### src/rtl/minterm_sweeper_if.sv
// Handshake/result bundle between the exhaustive sweeper and its controller/DUT harness.
interface minterm_sweeper_if #(
   parameter int unsigned N = 4
);
   localparam int unsigned VECS  = 2 ** N;
   localparam int unsigned ERR_W = N + 1;

   logic              start;
   logic [VECS-1:0]   exp_tt;
   logic              dut_f;
   logic [N-1:0]      vec;
   logic              busy;
   logic              done;
   logic              pass;
   logic [ERR_W-1:0]  err_cnt;
   logic [N-1:0]      first_err;
   logic              first_err_vld;

   // Sweeper side: drives the vector and results, observes the DUT response.
   modport master (
      input  start, exp_tt, dut_f,
      output vec, busy, done, pass, err_cnt, first_err, first_err_vld
   );

   // Controller side: requests sweeps, supplies the DUT response, reads results.
   modport slave (
      output start, exp_tt, dut_f,
      input  vec, busy, done, pass, err_cnt, first_err, first_err_vld
   );
endinterface

### src/rtl/minterm_sweeper.sv
// Exhaustive truth-table sweeper/checker for an N-input, 1-output combinational DUT.
// Define SWEEP_GRAY_EN to sweep in reflected-binary Gray order instead of binary order.
module minterm_sweeper #(
   parameter int unsigned N    = 4,
   parameter int unsigned HOLD = 2
) (
   input  logic                 clk,
   input  logic                 rst,
   minterm_sweeper_if.master    bus
);
   localparam int unsigned VECS   = 2 ** N;
   localparam int unsigned ERR_W  = N + 1;
   localparam int unsigned HOLD_W = (HOLD > 1) ? $clog2(HOLD) : 1;
   localparam logic [HOLD_W-1:0] HOLD_LAST = HOLD_W'(HOLD - 1);

   typedef enum logic [1:0] {
      ST_IDLE  = 2'd0,
      ST_DRIVE = 2'd1,
      ST_DONE  = 2'd2
   } state_t;

   state_t             state_q,         state_n;
   logic [N-1:0]       cnt_q,           cnt_n;
   logic [HOLD_W-1:0]  hold_q,          hold_n;
   logic [VECS-1:0]    exp_q,           exp_n;
   logic [N-1:0]       vec_q,           vec_n;
   logic               busy_q,          busy_n;
   logic               done_q,          done_n;
   logic               pass_q,          pass_n;
   logic [ERR_W-1:0]   err_cnt_q,       err_cnt_n;
   logic [N-1:0]       first_err_q,     first_err_n;
   logic               first_err_vld_q, first_err_vld_n;
   logic               mismatch_c;

   // Map the internal binary count onto the driven sequence vector.
   function automatic logic [N-1:0] seq_vec(input logic [N-1:0] b);
`ifdef SWEEP_GRAY_EN
      return b ^ (b >> 1);
`else
      return b;
`endif
   endfunction

   assign mismatch_c = (bus.dut_f != exp_q[vec_q]);

   // State and result registers.
   always_ff @(posedge clk) begin
      if (rst) begin
         state_q         <= ST_IDLE;
         cnt_q           <= '0;
         hold_q          <= '0;
         exp_q           <= '0;
         vec_q           <= '0;
         busy_q          <= 1'b0;
         done_q          <= 1'b0;
         pass_q          <= 1'b0;
         err_cnt_q       <= '0;
         first_err_q     <= '0;
         first_err_vld_q <= 1'b0;
      end else begin
         state_q         <= state_n;
         cnt_q           <= cnt_n;
         hold_q          <= hold_n;
         exp_q           <= exp_n;
         vec_q           <= vec_n;
         busy_q          <= busy_n;
         done_q          <= done_n;
         pass_q          <= pass_n;
         err_cnt_q       <= err_cnt_n;
         first_err_q     <= first_err_n;
         first_err_vld_q <= first_err_vld_n;
      end
   end

   // Next-state and next-result logic.
   always_comb begin
      state_n         = state_q;
      cnt_n           = cnt_q;
      hold_n          = hold_q;
      exp_n           = exp_q;
      vec_n           = vec_q;
      busy_n          = busy_q;
      done_n          = done_q;
      pass_n          = pass_q;
      err_cnt_n       = err_cnt_q;
      first_err_n     = first_err_q;
      first_err_vld_n = first_err_vld_q;

      unique case (state_q)
         ST_IDLE, ST_DONE: begin
            if (bus.start) begin
               state_n         = ST_DRIVE;
               exp_n           = bus.exp_tt;
               cnt_n           = '0;
               vec_n           = seq_vec('0);
               hold_n          = '0;
               busy_n          = 1'b1;
               done_n          = 1'b0;
               pass_n          = 1'b0;
               err_cnt_n       = '0;
               first_err_n     = '0;
               first_err_vld_n = 1'b0;
            end
         end

         ST_DRIVE: begin
            if (hold_q != HOLD_LAST) begin
               hold_n = hold_q + HOLD_W'(1);
            end else begin
               hold_n = '0;
               if (mismatch_c) begin
                  err_cnt_n = err_cnt_q + ERR_W'(1);
                  if (!first_err_vld_q) begin
                     first_err_n     = vec_q;
                     first_err_vld_n = 1'b1;
                  end
               end
               // The count reaching all-ones marks the last vector in either order.
               if (cnt_q == {N{1'b1}}) begin
                  state_n = ST_DONE;
                  busy_n  = 1'b0;
                  done_n  = 1'b1;
                  pass_n  = (err_cnt_n == '0);
               end else begin
                  cnt_n = cnt_q + N'(1);
                  vec_n = seq_vec(cnt_n);
               end
            end
         end

         default: begin
            state_n = ST_IDLE;
         end
      endcase
   end

   assign bus.vec           = vec_q;
   assign bus.busy          = busy_q;
   assign bus.done          = done_q;
   assign bus.pass          = pass_q;
   assign bus.err_cnt       = err_cnt_q;
   assign bus.first_err     = first_err_q;
   assign bus.first_err_vld = first_err_vld_q;
endmodule

### src/flat_wrapper.sv
// flat-port wrapper written by rule: the top's interface ports become plain ports
module minterm_sweeper_flat 
#(
   parameter int unsigned N    = 4,
   parameter int unsigned HOLD = 2
)
  (clk, rst, bus_start, bus_exp_tt, bus_dut_f, bus_vec, bus_busy, bus_done, bus_pass, bus_err_cnt, bus_first_err, bus_first_err_vld);
  minterm_sweeper_if #(.N(N)) bus_i ();
  input  logic clk;
  input  logic rst;
  input wire logic [$bits(bus_i.start)-1:0] bus_start;
  input wire logic [$bits(bus_i.exp_tt)-1:0] bus_exp_tt;
  input wire logic [$bits(bus_i.dut_f)-1:0] bus_dut_f;
  output wire logic [$bits(bus_i.vec)-1:0] bus_vec;
  output wire logic [$bits(bus_i.busy)-1:0] bus_busy;
  output wire logic [$bits(bus_i.done)-1:0] bus_done;
  output wire logic [$bits(bus_i.pass)-1:0] bus_pass;
  output wire logic [$bits(bus_i.err_cnt)-1:0] bus_err_cnt;
  output wire logic [$bits(bus_i.first_err)-1:0] bus_first_err;
  output wire logic [$bits(bus_i.first_err_vld)-1:0] bus_first_err_vld;
  assign bus_i.start = bus_start;
  assign bus_i.exp_tt = bus_exp_tt;
  assign bus_i.dut_f = bus_dut_f;
  assign bus_vec = bus_i.vec;
  assign bus_busy = bus_i.busy;
  assign bus_done = bus_i.done;
  assign bus_pass = bus_i.pass;
  assign bus_err_cnt = bus_i.err_cnt;
  assign bus_first_err = bus_i.first_err;
  assign bus_first_err_vld = bus_i.first_err_vld;
  minterm_sweeper #(.N(N), .HOLD(HOLD)) u_core (.clk(clk), .rst(rst), .bus(bus_i));
endmodule
### config.mk
export PLATFORM = asap7
export DESIGN_NAME = minterm_sweeper_flat
export DESIGN_NICKNAME = d
export VERILOG_FILES = /design/src/rtl/minterm_sweeper_if.sv /design/src/rtl/minterm_sweeper.sv /design/src/flat_wrapper.sv
export SDC_FILE = /design/constraint.sdc
export NUM_CORES = 1
export LEC_CHECK = 0
export ABC_AREA = 0
export ABC_CLOCK_PERIOD_IN_PS = 880
export BUFFER_PORTS_ARGS = -buffer_cell BUFx2_ASAP7_75t_R
export CAP_MARGIN = 5
export CORE_ASPECT_RATIO = 2
export CORE_MARGIN = 3
export CORE_UTILIZATION = 47
export CORNER = TC
export CTS_CLUSTER_SIZE = 24
export DETAILED_ROUTE_END_ITERATION = 16
export HOLD_SLACK_MARGIN = 15.0
export PLACE_DENSITY = 0.7
export SETUP_SLACK_MARGIN = 15.0
export SLEW_MARGIN = 20
export SYNTH_ARGS = -nofsm -noshare
export SYNTH_HDL_FRONTEND = slang
export SYNTH_SLANG_ARGS = --single-unit
### constraint.sdc
# times in ps, capacitances in fF
create_clock -name clk -period 880 [get_ports clk]
set_clock_uncertainty 20 [all_clocks]
set_input_delay 44 -clock clk [delete_from_list [all_inputs] [get_ports clk]]
set_output_delay 44 -clock clk [all_outputs]
set_load 0.5 [all_outputs]
### asap7_excerpts/config.mk
# From asap7/config.mk (excerpt)
# A value set with ?= is a default, which the design's own settings replace.
export DONT_USE_CELLS          = *x1p*_ASAP7* *xp*_ASAP7*
export DONT_USE_CELLS          += SDF* ICG*
export PLACE_DENSITY ?= 0.60
export MIN_ROUTING_LAYER       ?= M2
export MIN_CLK_ROUTING_LAYER   ?= M4
export MAX_ROUTING_LAYER       ?= M7
### asap7_excerpts/tech.lef
# From asap7/lef/asap7_tech_1x_201209.lef (excerpt)
LAYER M2
  TYPE ROUTING ;
  DIRECTION HORIZONTAL ;
  WIDTH 0.018 ;
  PITCH 0.045 0.036 ;
END M2
LAYER M3
  TYPE ROUTING ;
  DIRECTION VERTICAL ;
  PITCH 0.036 ;
  WIDTH 0.018 ;
END M3
LAYER M4
  TYPE ROUTING ;
  DIRECTION HORIZONTAL ;
  PITCH 0.048 ;
  WIDTH 0.024 ;
END M4
LAYER M5
  TYPE ROUTING ;
  DIRECTION VERTICAL ;
  PITCH 0.048 ;
  WIDTH 0.024 ;
END M5
LAYER M6
  TYPE ROUTING ;
  DIRECTION HORIZONTAL ;
  PITCH 0.064 ;
  WIDTH 0.032 ;
END M6
LAYER M7
  TYPE ROUTING ;
  DIRECTION VERTICAL ;
  PITCH 0.064 ;
  WIDTH 0.032 ;
  TYPE ROUTING ;
  DIRECTION VERTICAL ;
END M7
# From asap7/lef/asap7sc7p5t_28_R_1x_220121a.lef (excerpt)
SITE asap7sc7p5t
  CLASS CORE ;
  SIZE 0.054 BY 0.270 ;
END asap7sc7p5t
### asap7_excerpts/setRC.tcl
# From asap7/setRC.tcl (excerpt)
# kohm/um and fF/um, for estimates until the routed wires are extracted.
set_layer_rc -layer M2 -resistance 4.62311E-02 -capacitance 1.84542E-01
set_layer_rc -layer M3 -resistance 3.63251E-02 -capacitance 1.53955E-01
set_layer_rc -layer M4 -resistance 2.03083E-02 -capacitance 1.89434E-01
set_layer_rc -layer M5 -resistance 1.93005E-02 -capacitance 1.71593E-01
set_layer_rc -layer M6 -resistance 1.18619E-02 -capacitance 1.76146E-01
set_layer_rc -layer M7 -resistance 1.25311E-02 -capacitance 1.47030E-01
set_wire_rc -signal -resistance 3.23151E-02 -capacitance 1.73323E-01
set_wire_rc -clock -resistance 5.13971E-02 -capacitance 1.44549E-01
### asap7_excerpts/cells.lib
/* Parts of the Liberty data used for synthesis and timing (excerpt, values as in the source). It
   holds, for a selection of cell families, the type with the most instances after synthesis of run
   1. Some cells of the worst setup path after synthesis of run 1 are included. Some of that path's
   arcs have their delay table, in full. Further tables are examples, with their first few index
   points only. Units and nominal conditions, the same in each file, are given once. Everything else
   is left out. */
/* asap7/lib/NLDM/asap7sc7p5t_AO_RVT_TT_nldm_211120.lib.gz */
library (asap7sc7p5t_AO_RVT_TT_nldm_211120) {
  delay_model : table_lookup;
  capacitive_load_unit (1,ff);
  leakage_power_unit : "1pW";
  time_unit : "1ps";
  voltage_unit : "1V";
  nom_temperature : 25;
  nom_voltage : 0.7;
  operating_conditions (PVT_0P7V_25C) {
    process : 1;
    temperature : 25;
    voltage : 0.7;
  }
  lu_table_template (delay_template_7x7_x1) {
    variable_1 : input_net_transition;
    variable_2 : total_output_net_capacitance;
  }
  cell (AO21x1_ASAP7_75t_R) {
    area : 0.08748;
    leakage_power () {
      value : 121.333;
    }
    pin (Y) {
      direction : output;
      function : "(A1 * A2) + (B)";
      max_capacitance : 46.08;
      timing () {
        related_pin : "A1";
        timing_sense : positive_unate;
        timing_type : combinational;
        cell_rise (delay_template_7x7_x1) {
          index_1 ("5, 10, 20, 40, 80, 160, 320");
          index_2 ("0.72, 1.44, 2.88, 5.76, 11.52, 23.04, 46.08");
          values ( \
            "16.8285, 20.1315, 26.1334, 37.6339, 60.389, 105.778, 196.485", \
            "17.9467, 21.2481, 27.2445, 38.7606, 61.5235, 106.916, 197.625", \
            "20.0007, 23.3056, 29.3142, 40.8346, 63.5969, 109.003, 199.711", \
            "23.2077, 26.5691, 32.6803, 44.2963, 67.0603, 112.454, 203.159", \
            "27.6701, 31.1322, 37.3384, 48.9916, 71.9463, 117.421, 208.067", \
            "33.8529, 37.4959, 43.7867, 55.4541, 78.312, 123.786, 214.718", \
            "41.1991, 45.2158, 51.8244, 63.7068, 86.6787, 131.555, 222.424" \
          );
        }
      }
    }
    pin (A1) {
      direction : input;
      capacitance : 0.556025;
    }
    pin (A2) {
      direction : input;
      capacitance : 0.57002;
    }
    pin (B) {
      direction : input;
      capacitance : 0.570737;
    }
  }
}
/* asap7/lib/NLDM/asap7sc7p5t_INVBUF_RVT_TT_nldm_220122.lib.gz */
library (asap7sc7p5t_INVBUF_RVT_TT_nldm_211120) {
  lu_table_template (delay_template_7x7_x1) {
    variable_1 : input_net_transition;
    variable_2 : total_output_net_capacitance;
  }
  cell (BUFx6f_ASAP7_75t_R) {
    area : 0.1458;
    pin (Y) {
      direction : output;
      function : "A";
      max_capacitance : 184.32;
      timing () {
        related_pin : "A";
        timing_sense : positive_unate;
        timing_type : combinational;
        cell_fall (delay_template_7x7_x1) {
          index_1 ("5, 10, 20, 40, 80, 160, 320");
          index_2 ("2.88, 5.76, 11.52, 23.04, 46.08, 92.16, 184.32");
          values ( \
            "15.8558, 18.1043, 21.8641, 28.5753, 41.4033, 66.7055, 117.228", \
            "17.6858, 19.9362, 23.7036, 30.4251, 43.2495, 68.5685, 119.083", \
            "21.2604, 23.4789, 27.2467, 33.9522, 46.7578, 72.028, 122.543", \
            "27.2737, 29.6023, 33.501, 40.2615, 53.0502, 78.4474, 128.971", \
            "35.5785, 38.1133, 42.1747, 49.1103, 61.9839, 87.2891, 137.748", \
            "46.8189, 49.6562, 54.0969, 61.3466, 74.2953, 99.6163, 150.213", \
            "62.2754, 65.5446, 70.569, 78.3292, 91.6669, 116.761, 167" \
          );
        }
      }
    }
    pin (A) {
      direction : input;
      capacitance : 1.20287;
    }
  }
}
/* asap7/lib/NLDM/asap7sc7p5t_OA_RVT_TT_nldm_211120.lib.gz */
library (asap7sc7p5t_OA_RVT_TT_nldm_211120) {
  cell (OA211x2_ASAP7_75t_R) {
    area : 0.11664;
    leakage_power () {
      value : 158.446;
    }
    pin (Y) {
      direction : output;
      function : "(A1 * B * C) + (A2 * B * C)";
      max_capacitance : 92.16;
    }
    pin (A1) {
      direction : input;
      capacitance : 0.488092;
    }
    pin (A2) {
      direction : input;
      capacitance : 0.516908;
    }
    pin (B) {
      direction : input;
      capacitance : 0.393812;
    }
    pin (C) {
      direction : input;
      capacitance : 0.404454;
    }
  }
}
/* asap7/lib/NLDM/asap7sc7p5t_SEQ_RVT_TT_nldm_220123.lib */
library (asap7sc7p5t_SEQ_RVT_TT_nldm_220123) {
  power_lut_template (passive_power_template_7x1) {
    variable_1 : input_transition_time;
  }
  cell (DFFHQNx1_ASAP7_75t_R) {
    area : 0.2916;
    leakage_power () {
      value : 229.737;
    }
    pin (QN) {
      direction : output;
      function : "IQN";
      max_capacitance : 46.08;
    }
    pin (CLK) {
      direction : input;
      capacitance : 0.474736;
      internal_power () {
        when : "(!D * !QN)";
        fall_power (passive_power_template_7x1) {
          index_1 ("5, 10, 20");
          values ( \
            "0.573837, 0.570405, 0.564506" \
          );
        }
      }
    }
    pin (D) {
      direction : input;
      capacitance : 0.558822;
    }
    ff (IQN,IQNN) {
      clocked_on : "CLK";
      next_state : "!D";
    }
  }
}
/* asap7/lib/NLDM/asap7sc7p5t_SIMPLE_RVT_TT_nldm_211120.lib.gz */
library (asap7sc7p5t_SIMPLE_RVT_TT_nldm_211120) {
  lu_table_template (delay_template_7x7_x1) {
    variable_1 : input_net_transition;
    variable_2 : total_output_net_capacitance;
  }
  cell (AND2x2_ASAP7_75t_R) {
    area : 0.08748;
    leakage_power () {
      value : 149.786;
    }
    pin (Y) {
      direction : output;
      function : "(A * B)";
      max_capacitance : 92.16;
    }
    pin (A) {
      direction : input;
      capacitance : 0.483326;
    }
    pin (B) {
      direction : input;
      capacitance : 0.526322;
    }
  }
  cell (NAND2x1_ASAP7_75t_R) {
    area : 0.08748;
    leakage_power () {
      value : 91.2355;
    }
    pin (Y) {
      direction : output;
      function : "(!A) + (!B)";
      max_capacitance : 46.08;
    }
    pin (A) {
      direction : input;
      capacitance : 0.990183;
    }
    pin (B) {
      direction : input;
      capacitance : 0.990331;
    }
  }
  cell (NAND3x2_ASAP7_75t_R) {
    area : 0.2916;
    pin (Y) {
      direction : output;
      function : "(!A) + (!B) + (!C)";
      max_capacitance : 92.16;
      timing () {
        related_pin : "A";
        timing_sense : negative_unate;
        timing_type : combinational;
        cell_rise (delay_template_7x7_x1) {
          index_1 ("5, 10, 20, 40, 80, 160, 320");
          index_2 ("1.44, 2.88, 5.76, 11.52, 23.04, 46.08, 92.16");
          values ( \
            "10.0111, 13.2101, 19.2395, 30.9823, 53.9194, 99.8116, 191.5", \
            "11.6855, 14.8976, 20.9829, 32.7412, 55.7795, 101.688, 193.45", \
            "15.0663, 18.3944, 24.4955, 36.3726, 59.4762, 105.506, 197.161", \
            "19.9792, 24.3837, 31.6093, 43.3951, 66.7025, 112.613, 204.164", \
            "27.0679, 33.1407, 42.8769, 57.9245, 81.8119, 127.144, 219.245", \
            "37.7032, 45.8685, 59.0778, 79.4407, 110.022, 157.381, 248.88", \
            "54.1809, 64.9756, 82.8188, 109.901, 152.677, 215.081, 310.711" \
          );
        }
      }
    }
    pin (A) {
      direction : input;
      capacitance : 2.64384;
    }
    pin (B) {
      direction : input;
      capacitance : 2.58437;
    }
    pin (C) {
      direction : input;
      capacitance : 2.38467;
    }
  }
}
# Cells and area after synthesis of run 1, for the excerpt's cell types
[synth_cell_usage] lib_cell="DFFHQNx1" n=36 area_um2=10.498
[synth_cell_usage] lib_cell="NAND2x1" n=25 area_um2=2.187
[synth_cell_usage] lib_cell="AO21x1" n=20 area_um2=1.750
[synth_cell_usage] lib_cell="OA211x2" n=19 area_um2=2.216
[synth_cell_usage] lib_cell="AND2x2" n=18 area_um2=1.575
[synth_cell_usage] lib_cell="BUFx6f" n=3 area_um2=0.437
[synth_cell_usage] lib_cell="NAND3x2" n=1 area_um2=0.292
[synth_cell_usage] lib_cell="types not in the excerpt (24)" n=96 area_um2=9.346
[synth_cell_usage] lib_cell="total" n=218 area_um2=28.300

# Cell delays on the worst setup path before layout of run 1
# OpenSTA, ideal clock, no wires.
[synth_path_start] path_kind="register to register" launch_clk_at_ps=0.0
[synth_arcs] lib_cell="DFFHQNx1" pins="CLK->QN" edges="rise->fall" input_slew_ps=0.0 fanout=4 load_fF=3.45 arc_delay_ps=59.7
[synth_arcs] lib_cell="BUFx6f" pins="A->Y" edges="fall->fall" input_slew_ps=38.6 fanout=10 load_fF=6.05 arc_delay_ps=29.4
[synth_arcs] lib_cell="AND2x2" pins="A->Y" edges="fall->fall" input_slew_ps=12.6 fanout=1 load_fF=0.57 arc_delay_ps=20.7
[synth_arcs] lib_cell="AO21x1" pins="B->Y" edges="fall->fall" input_slew_ps=7.4 fanout=1 load_fF=0.56 arc_delay_ps=20.7
[synth_arcs] lib_cell="AO22x2" pins="A2->Y" edges="fall->fall" input_slew_ps=9.1 fanout=2 load_fF=1.44 arc_delay_ps=27.0
[synth_arcs] lib_cell="OA33x2" pins="A2->Y" edges="fall->fall" input_slew_ps=11.6 fanout=5 load_fF=5.86 arc_delay_ps=53.6
[synth_arcs] lib_cell="NAND3x2" pins="A->Y" edges="fall->rise" input_slew_ps=32.1 fanout=2 load_fF=1.76 arc_delay_ps=18.9
[synth_arcs] lib_cell="BUFx6f" pins="A->Y" edges="rise->rise" input_slew_ps=26.5 fanout=10 load_fF=6.61 arc_delay_ps=24.4
[synth_arcs] lib_cell="AO21x1" pins="A1->Y" edges="rise->rise" input_slew_ps=14.4 fanout=1 load_fF=0.42 arc_delay_ps=17.5
[synth_arcs] lib_cell="AO32x2" pins="A2->Y" edges="rise->rise" input_slew_ps=8.5 fanout=1 load_fF=0.56 arc_delay_ps=26.1
[synth_path_end] t_arrival_ps=298.0 required_ps=839.7 slack_ps=541.7

==> summary.md, run 1 <==
| Metric | Value |
|---|---|
| Fillers | approximately 340 |
| CTS Buffer Depth | 2 |
| Max-slew violations | 0 |
| FF+latch count, synth | 36 |
| Final wirelength | about 650 um |
| Crit path launch type | flip-flop |
| Post-Synthesis Cells | approximately 220 |
| Share of the synthesized area in the top cell type | a little under two fifths |
| Dominant synthesized flop cell | DFFHQNx1 |
| Max Fclk | 2.68 GHz |
| Non-filler cells, final | 363 |
| Synth cell types | 31 |
| Vias | approximately 2.2k |
| Leak | 30.2 nW |
| CTS tree | built |
| Inst Count DP | 319 |
| Drt pass-1 iters | 4 |
| Critical path type | flip-flop to flip-flop |
| Top area cells in the synthesized netlist | DFFHQNx1 37%, OA211x2 7.8%, NAND2x1 7.7% |
| Combinational share of power | between 10% and 20% |
| # port buffers | 36 |
| H-tree Lvls | 2 |
| GR Overflow Total | 0 |
| Most common library cells after synthesis | 36 x DFFHQNx1, 25 x NAND2x1, 20 x AO21x1 |
| P&R area growth vs syn | 24.8% |
| Final Hold Fails | 0 |
| Die width | around 11 um |
| Mapped Area | ~28 um2 |
| DR WL/cell | ~1.8 um |
| Fin nets | 304 |
| DRT antenna net count | 0 |
| Pin slew with the least headroom to its limit | 119 ps |
| Initial Util | roughly half |
| Vias in the first global route | roughly 2.1k |
| Worst Setup End Kind | flip-flop |
| DRC viols | 0 |
| Post-synthesis area per instance | between 0.1 and 0.15 um2 |
| Fin util | between 60% and 70% |
| Total Neg Setup Slack | 0 ps |
| Switching fraction of total power | 28.1% |
| VDD IR max | 1550 uV |
| Inserted Diodes | 0 |
| Largest net degree at the start of global routing | 35 |
| Placeable Area | 57.4 um2 |
| Routability Congestion | between 0.5 and 0.6 |
| Die Area | about 200 um2 |
| Root Driver | BUFx2 |
| CP max FO | 13 |
| Max Cap Viol | 0 |
| Fin crit period | between 300 and 400 ps |
| FFs w/ async S/R, synth | 0% |
| GRT Total Usage | 4.05% |
| Fin crit share | 42.4% |
| Wire length of the first global-routing pass | ~1000 um |
| Rel. slew slack | ~63% |
| Sequential share of the synthesized area | around 37% |
| Die H | between 15 and 20 um |
| Leading area contributor after synthesis | DFFHQNx1 |
| Count leader, synth | DFFHQNx1 |
| Cell internal pwr | a little over 0.07 mW |
| Clock Sinks | 36 |
| Post CTS Setup Buffer Count | 0 |
| Fraction of layout instances using a drive strength above 1 | slightly below 50% |
| Row cnt | 39 |
| Io pins | 37 |
| Clock power frac | between 20% and 30% |
| Yosys synthesis warning count | 1 |
| Vias per cell | 5.94 |
| Sequential share of power | 53.2% |
| Worst-path clk slew | around 35 ps |
| HPWL after detailed placement | ~500 um |
| Detailed Route Iter0 Violations | about 60 |
| Sw Pwr | ~0.028 mW |
| Mapped Nets | roughly 240 |
| Final setup viols | 0 |
| Pwr dens | ~2800 nW/um2 |
| TritonCTS buffer count | 5 |
| Outcome | finished, final reports clean |
| R2R Setup Slk | 507 ps |
| Hold Crit Class | primary input to flip-flop |
| Crit path required time | 902 ps |
| Clock Latency Late Sink | roughly 54 ps |
| Worst EP arrival | ~400 ps |
| RSZ-0062 raised after global routing | false |
==> metal layers <==
metal / share of wire, % / routed length (um) / vias to the layer above / GRT usage, %
M7: 0 / 0 / - / 0
M1: - / - / 891 / -
M6: 0 / 0 / 0 / 0
M4: 11 / 68 / 31 / 2.55
M5: 6.6 / 43 / 2 / 2.31
M3: 53 / 341 / 96 / 8.92
M2: 30 / 193 / 1136 / 5.99
==> registers in the layout (all words and copies together), names as in the netlist <==
name and count:
u_core.bus.busy 1, u_core.bus.done 1, u_core.bus.err_cnt 5, u_core.bus.first_err 4
u_core.bus.first_err_vld 1, u_core.bus.pass 1, u_core.bus.vec 4, u_core.exp_q 16
u_core.hold_q 1, u_core.state_q 2
==> critical path: stages, from the launching register on <==
cell and delay, ps:
DFFHQNx1 98, INVx2 39, AO21x1 29, AO22x1 30
OAI21x1 36, AND4x2 56, AO32x1 29, OA21x2 21
==> final cells by class <==
cell class	count	area, um2	area share (%)
flip-flops and latches	36	10.5	29.7
multi-input cells	149	15.7	44.4
clock buffers	7	0.598	1.69
repair buffers	73	5.34	15.1
inverters	19	0.875	2.48
well taps	78	2.27	6.44
clock inverters	1	0.0729	0.206
==> power by group through the flow <==
stage | Clock (mW) | Combinational (mW) | Sequential [mW]
global route | 0.0287 | 0.0205 | 0.0531
CTS | 0.0275 | 0.0195 | 0.0530
global placement | 0 | 0.0168 | 0.0551
floorplan | 0 | 0.0149 | 0.0547
detailed placement | 0 | 0.0169 | 0.0551
finish | 0.0271 | 0.0195 | 0.0530
==> path summary, 6_finish.rpt <==
check,start,endpoint,cells past startpoint
max,u_core.bus.vec[0],u_core.bus.err_cnt[3],7
min,rst,u_core.bus.first_err[2],3
max reg2reg,u_core.bus.vec[0],u_core.bus.err_cnt[3],7
min reg2reg,u_core.bus.first_err[2],u_core.bus.first_err[2],2
==> metrics by stage <==
| step | setup WS, ps | hold slack (ps) | cell area, um2 | total power [mW] |
|---|---|---|---|---|
| after floorplan | 542 | 36.8 | 28.3 | 0.0695 |
| after detailed placement | 510 | 47.0 | 32.0 | 0.0720 |
| after CTS | 507 | 19.4 | 35.3 | 0.100 |
| final | 507 | 19.9 | 35.3 | 0.0996 |
| after global placement | 515 | 46.6 | 32.0 | 0.0719 |
| after global routing | 495 | 20.3 | 35.3 | 0.102 |
==> layout by cell type (no fill, tap or decap), types with 5 or more instances in the layout <==
cell | Yosys | routed
OA21x2 | 6 | 6
INVx1 | 16 | 16
AOI21x1 | 10 | 10
OR2x2 | 5 | 5
BUFx2 | 10 | 77
AO21x1 | 20 | 20
OR3x1 | 6 | 6
AND2x2 | 18 | 18
DFFHQNx1 | 36 | 36
NAND2x1 | 25 | 25
NOR2x1 | 10 | 10
OR4x1 | 6 | 6
OA211x2 | 19 | 19
==> logic make-up (layout without fill, tap and decap cells) <==
group	Yosys count	after routing	share of synthesized area, %
AND/OR/NAND/NOR	75	75	24.4
AO/OA/AOI/OAI	73	73	30.4
flip-flops	36	36	37.1
buffers and inverters	33	100	7.52
XOR/XNOR	1	1	0.567
==> repair_timing <==
| action | in CTS | in global routing |
|---|---|---|
| endpoints found under the hold margin | 30 | 0 |
| resized for setup | 0 | 0 |
| hold buffers | 36 | 0 |
Power figures use the tool's default switching activity.
==> run 2, diff against run 1 <==
--- a/config.mk
+++ b/config.mk
@@ -6,7 +6,7 @@
 export NUM_CORES = 1
 export LEC_CHECK = 0
 export ABC_AREA = 0
-export ABC_CLOCK_PERIOD_IN_PS = 880
+export ABC_CLOCK_PERIOD_IN_PS = 330
 export BUFFER_PORTS_ARGS = -buffer_cell BUFx2_ASAP7_75t_R
 export CAP_MARGIN = 5
 export CORE_ASPECT_RATIO = 2
@@ -16,7 +16,7 @@
 export CTS_CLUSTER_SIZE = 24
 export DETAILED_ROUTE_END_ITERATION = 16
 export HOLD_SLACK_MARGIN = 15.0
-export PLACE_DENSITY = 0.7
+export PLACE_DENSITY = 0.72
 export SETUP_SLACK_MARGIN = 15.0
 export SLEW_MARGIN = 20
 export SYNTH_ARGS = -nofsm -noshare
==> constraint.sdc (replaced) <==
# times in ps, capacitances in fF
create_clock -name clk -period 330 [get_ports clk]
set_clock_uncertainty 20 [all_clocks]
set_input_delay 16.5 -clock clk [delete_from_list [all_inputs] [get_ports clk]]
set_output_delay 16.5 -clock clk [all_outputs]
set_load 0.5 [all_outputs]
==> run 2 against run 1 <==
Against the previous run: the run now ends with negative setup slack unresolved; clock-buffer cell count unchanged; combinational power rose to 3.3 times the previous value; final cell count up 9.4%; core utilization up 6.0 points; critical path type unchanged; critical endpoint is now u_core.bus.first_err[2].
==> summary.md, run 2 (same netlist as run 1, synthesis figures left out) <==
| Metric | Value |
|---|---|
| Vias | 2,339 (+8.5%) |
| Fin util | 67.6% (+6.0 points) |
| CTS tree | built |
| Pwr dens | 7640 nW/um2 (+170%) |
| Max Fclk | 2.97 GHz (+11%) |
| Clock Latency Late Sink | 55 ps (about the same) |
| Largest register FFs | 16 (unchanged) |
| M4 WL | 78 um (+15%) |
| Setup ws final | -6.34 ps (-513 ps) |
| WP buf/inv | 2 (+1) |
| Initial Util | 49.3% (unchanged) |
| GR Overflow Total | 0 (unchanged) |
| Routability Congestion | 0.484 (-3.3%) |
| Max Cap Viol | 0 (unchanged) |
| CP cell instances | BUFx6f > AND2x4 > AO21x1 > AO22x2 > OA33x2 > BUFx6f > AO31x2 > AO21x1 > AOI21x1 |
| Fraction of layout instances using a drive strength above 1 | 55.8% (+6.7 points) |
| Die Area | 195 um2 (unchanged) |
| Io pins | 37 (unchanged) |
| H-tree Lvls | 2 (unchanged) |
| Biggest register | u_core.exp_q |
| DRT antenna net count | 0 (unchanged) |
| Slowest cell on crit path | DFFHQNx2 |
| Crit path launch type | flip-flop |
| Die H | 17.0 um (unchanged) |
| Placeable Area | 57.4 um2 (unchanged) |
| Inserted Diodes | 0 (unchanged) |
| Total Neg Setup Slack | -37.9 ps (-37.9 ps) |
| Crit path required time | 351 ps (-551 ps) |
| Root Driver | BUFx2 |
| Die width | 11.5 um (unchanged) |
| Vias per cell | 5.89 (-0.80%) |
| Critical path type | flip-flop to flip-flop |
| VDD IR max | 4100 uV (+160%) |
| Most frequent cells in the layout | 98 x BUFx2, 35 x DFFHQNx1, 25 x NAND2x1, 20 x AO21x1, 19 x OA211x2 |
| DR WL/cell | 1.75 um (-1.9%) |
| Failing checks | negative setup slack |
| P&R area growth vs syn | 37.1% |
| Final Hold Fails | 0 (unchanged) |
| Wire length of the first global-routing pass | 1130 um (+13%) |
| Hold Crit Class | primary input to flip-flop |
| GRT Total Usage | 4.48% (+0.43 points) |
| Vias in the first global route | 2,321 (+10%) |
| Clock Sinks | 36 (unchanged) |
| Largest net degree at the start of global routing | 33 (-5.7%) |
| WL M3 | 379 um (+11%) |
| Pin slew with the least headroom to its limit | 120 ps (+0.676 ps) |
| # port buffers | 36 (unchanged) |
| Rel. slew slack | 62.5% (-0.21 points) |
| Worst-path clk slew | 37 ps (+2 ps) |
| Final setup viols | 9 (+9) |
| Leak | 36.3 nW (+20%) |
| CP max stage delay | 72 ps (-25 ps) |
| Row cnt | 39 (unchanged) |
| Drt pass-1 iters | 3 (-1) |
| Outcome | finished, violations left |
| Fin crit share | 102% (+60 points) |
| CTS Buffer Depth | 2 (unchanged) |
| Worst Setup End Kind | flip-flop |
| M2 wire length | 204 um (+5.7%) |
| Delay-heaviest family, CP | compound AO/OA/AOI/OAI gates |
| DRC viols | 0 (unchanged) |
| Final wirelength | 694 um (+7.3%) |
| RSZ-0062 raised after global routing | true |
| Fin crit period | 336 ps (-36.9 ps) |
| Fin nets | 338 (+11%) |
| Detailed Route Iter0 Violations | 60 (-1.6%) |
| CP max FO | 5 (-8) |
| Worst EP arrival | 357 ps (-38 ps) |
| Most common cell after layout, fill and taps aside | BUFx2 |
| Max-slew violations | 0 (unchanged) |
| HPWL after detailed placement | 503 um (+2.5%) |
| TritonCTS buffer count | 5 (unchanged) |
| R2R Setup Slk | -6 ps (-513 ps) |
## run 2: final timing paths
kind                      startpoint                 endpoint  cells after the start
max                u_core.bus.vec[0]  u_core.bus.first_err[2]                      9
min                   bus_exp_tt[14]         u_core.exp_q[14]                      5
max reg2reg        u_core.bus.vec[0]  u_core.bus.first_err[2]                      9
min reg2reg  u_core.bus.first_err[3]  u_core.bus.first_err[3]                      2
## run 2: timing repair
action / in CTS / in global routing
setup buffers: 2 / 1
cloned: 0 / 0
hold buffers: 57 / 0
pin swaps: 5 / 3
gates resized for setup: 9 / 1
endpoints found under the setup margin: 11 / 12
hold endpoints to repair: 36 / 0
## run 2: power by group
part	internal [mW]	leakage, nW	switching (mW)
Sequential	0.136	8.08	0.00538
Clock	0.0426	1.08	0.0474
Combinational	0.0368	27.1	0.0282
## run 2: area by class of cell
class / count / area [um2]
Tap cell: 78 / 2.27
Clock buffer: 7 / 0.773
Inverter: 19 / 0.889
Timing Repair Buffer: 107 / 8.24
Clock inverter: 1 / 0.102
Multi-Input combinational cell: 149 / 16.0
Sequential cell: 36 / 10.5
Fill cell: 303 / 18.6
## run 2: worst reg2reg max path: cells and delay by family, from the launching register on
kind | cells | stage delay, ps
buffers and inverters | 2 | 51
flip-flops | 1 | 72
AO/OA/AOI/OAI | 6 | 160
AND/OR/NAND/NOR | 1 | 19
## run 2: per-layer routing
layer  GRT usage (%)  share of wire (%)  up-vias
M7                 0                  0        -
M6                 0                  0        0
M5              1.66                4.6        0
M4              2.43                 11       21
M3              10.3                 55      121
M2              7.18                 29     1238
M1                 -                  -      959
## run 2: metrics by stage
stage | instance area, um2 | hold slack (ps) | setup WS [ps] | power [mW] | cells
6_report | 38.8 | 17.9 | -6.34 | 0.296 | 397
5_1_grt | 38.8 | 15.4 | -14.1 | 0.303 | 397
4_1_cts | 38.7 | 16.5 | -2.81 | 0.294 | 396
3_5_place_dp | 33.1 | 32.4 | -19.4 | 0.195 | 329
3_3_place_gp | 33.1 | 31.0 | -15.2 | 0.195 | 329
2_1_floorplan | 28.4 | 9.32 | -7.03 | 0.186 | 218
==> run 3, diff against run 2 <==
--- a/config.mk
+++ b/config.mk
@@ -16,6 +16,7 @@
 export CTS_CLUSTER_SIZE = 24
 export DETAILED_ROUTE_END_ITERATION = 16
 export HOLD_SLACK_MARGIN = 15.0
+export MAX_ROUTING_LAYER = M5
 export PLACE_DENSITY = 0.72
 export SETUP_SLACK_MARGIN = 15.0
 export SLEW_MARGIN = 20
==> run 3 against run 2 <==
Against the previous run: the flow still finishes with violations (negative setup slack); core utilization increased by 1.1 points; setup slack worse by 1.4 ps; critical path depth stayed put; fmax down 0.41%; global-route usage increased by 1.3 points; worst hold slack better by 1.9 ps; largest cell class unchanged; register-to-register slack is essentially flat; die area stayed put.
==> summary.md, run 3 (same netlist as run 1, synthesis figures left out) <==
| Metric | Value |
|---|---|
| Outcome | finished, violations left |
| Failing checks | negative setup slack |
| M2 wire length | 216 um (+5.9%) |
| Worst EP arrival | 358 ps (about the same) |
| Design area | 39.5 um2 (+1.7%) |
| Critical path type | flip-flop to flip-flop |
| Die Area | 195 um2 (unchanged) |
| R2R Setup Slk | -8 ps (about the same) |
| Fillers | 317 (+4.6%) |
| Final Hold Fails | 0 (unchanged) |
| Final setup viols | 9 (unchanged) |
| Fin nets | 344 (+1.8%) |
| M4 WL | 63 um (-19%) |
| Drt pass-1 iters | 2 (-1) |
| Most frequent cells in the layout | 105 x BUFx2, 35 x DFFHQNx1, 25 x NAND2x1, 20 x AO21x1, 19 x OA211x2 |
| Fraction of layout instances using a drive strength above 1 | 56.6% (+0.82 points) |
| Clock Sinks | 36 (unchanged) |
| Worst Setup End Kind | flip-flop |
| Vias in the first global route | 2,358 (+1.6%) |
| # port buffers | 36 (unchanged) |
| Wire length of the first global-routing pass | 1130 um (unchanged) |
| DRT antenna net count | 0 (unchanged) |
| TritonCTS buffer count | 5 (unchanged) |
| Most common cell after layout, fill and taps aside | BUFx2 |
| Row cnt | 39 (unchanged) |
| GRT Total Usage | 5.78% (+1.3 points) |
| Pin slew with the least headroom to its limit | 120 ps (-0.219 ps) |
| Rel. slew slack | 62.6% (+0.068 points) |
| Leak | 37.0 nW (+2.0%) |
| HPWL after detailed placement | 498 um (-0.95%) |
| Fin crit share | 102% (+0.42 points) |
| Clock Latency Late Sink | 55 ps (about the same) |
| Inserted Diodes | 0 (unchanged) |
| VDD IR max | 5230 uV (+28%) |
| Worst-path clk slew | 38 ps (about the same) |
| CTS Buffer Depth | 2 (unchanged) |
| RSZ-0062 raised after global routing | true |
| H-tree Lvls | 2 (unchanged) |
| Largest register FFs | 16 (unchanged) |
| Crit path required time | 351 ps (about the same) |
| Pwr dens | 7950 nW/um2 (+4.0%) |
| Io pins | 37 (unchanged) |
| Placeable Area | 57.4 um2 (unchanged) |
| Initial Util | 49.3% (unchanged) |
| Biggest register | u_core.exp_q |
| Total Neg Setup Slack | -43.4 ps (-5.52 ps) |
| CP max FO | 5 (unchanged) |
| CP cell instances | BUFx6f > AND2x4 > AO21x1 > AO22x2 > OA33x2 > BUFx6f > AO31x2 > AO21x1 > AOI21x1 |
| Delay-heaviest family, CP | compound AO/OA/AOI/OAI gates |
| Detailed Route Iter0 Violations | 48 (-20%) |
| Cell Area, Placed | 33.1 um2 (unchanged) |
| Largest net degree at the start of global routing | 33 (unchanged) |
| Vias per cell | 5.85 (-0.65%) |
| WL M3 | 383 um (+1.1%) |
| Min Hold Slack | 19.8 ps (+1.86 ps) |
| Max Cap Viol | 0 (unchanged) |
| CP max stage delay | 72 ps (about the same) |
| Fin crit period | 338 ps (+1.37 ps) |
| Fin util | 68.7% (+1.1 points) |
| Vias | 2,359 (+0.86%) |
| WP buf/inv | 2 (unchanged) |
| Die H | 17.0 um (unchanged) |
| Slowest cell on crit path | DFFHQNx2 |
| P&R area growth vs syn | 39.4% |
| Hold Crit Class | primary input to flip-flop |
| CTS tree | built |
| Max Fclk | 2.96 GHz (-0.41%) |
| Power after layout | 0.313 mW (+5.8%) |
| Root Driver | BUFx2 |
| DR WL/cell | 1.71 um (-2.1%) |
| Die width | 11.5 um (unchanged) |
| Routability Congestion | 0.495 (+2.4%) |
| Max-slew violations | 0 (unchanged) |
| Setup ws final | -7.72 ps (-1.37 ps) |
| GR Overflow Total | 0 (unchanged) |
| Final wirelength | 690 um (-0.58%) |
| DRC viols | 0 (unchanged) |
| Crit path launch type | flip-flop |
-- run 3: changes by cell type in the layout (fill, tap and decap cells not counted) --
cell	previous run	this run
BUFx24	0	1
AND2x2	13	14
BUFx3	10	9
INVx3	1	2
BUFx2	98	105
INVx5	1	0
OR2x6	0	1
OR2x2	5	4
AND2x4	5	4
BUFx10	2	1
-- run 3: cell type report --
cell class / instances / area [um2] / area share [%]
repair buffers: 113 / 8.66 / 22.0
inverters: 19 / 0.889 / 2.25
multi-input cells: 149 / 16.0 / 40.7
clock inverters: 1 / 0.0729 / 0.185
clock buffers: 7 / 1.01 / 2.55
flip-flops and latches: 36 / 10.5 / 26.6
well taps: 78 / 2.27 / 5.76
-- run 3: path summary, 6_finish.rpt --
path / from / depth (start not counted) / to
setup / recovery: u_core.bus.vec[0] / 9 / u_core.bus.first_err[3]
setup reg to reg: u_core.bus.vec[0] / 9 / u_core.bus.first_err[3]
hold reg to reg: u_core.bus.first_err[3] / 2 / u_core.bus.first_err[3]
hold / removal: bus_exp_tt[2] / 5 / u_core.exp_q[2]
-- run 3: layer usage --
metal / vias to the layer above / share of wire, % / track usage [%]
M4: 24 / 9.1 / 2.35
M5: 0 / 3.8 / 1.49
M6: 0 / 0 / -
M1: 971 / - / -
M7: - / 0 / -
M2: 1262 / 31 / 7.11
M3: 102 / 56 / 10.4
-- run 3: metrics by stage --
stage | worst slack [ps] | instances
floorplan | -7.03 | 218
global placement | -15.3 | 329
detailed placement | -20.2 | 329
CTS | -4.46 | 396
global route | -16.3 | 403
finish | -7.72 | 403
-- run 3: report_power, final --
group	total (mW)	switching, mW	internal [mW]
sequential	0.141	0.00533	0.136
clock	0.106	0.0470	0.0592
combinational	0.0661	0.0283	0.0377
-- run 3: worst reg2reg max path, stage by stage (launching register included) --
cell and delay [ps]:
DFFHQNx2 72, BUFx6f 26, AND2x4 20, AO21x1 22
AO22x2 28, OA33x2 52, BUFx6f 25, AO31x2 22
AO21x1 25, AOI21x1 12
-- run 3: timing repair --
action / 4_1_cts / 5_1_grt
gates resized for setup: 10 / 1
hold endpoints to repair: 36 / 7
setup buffers: 2 / 0
pin swaps: 5 / 3
hold buffers: 57 / 7
setup endpoints to repair: 11 / 12
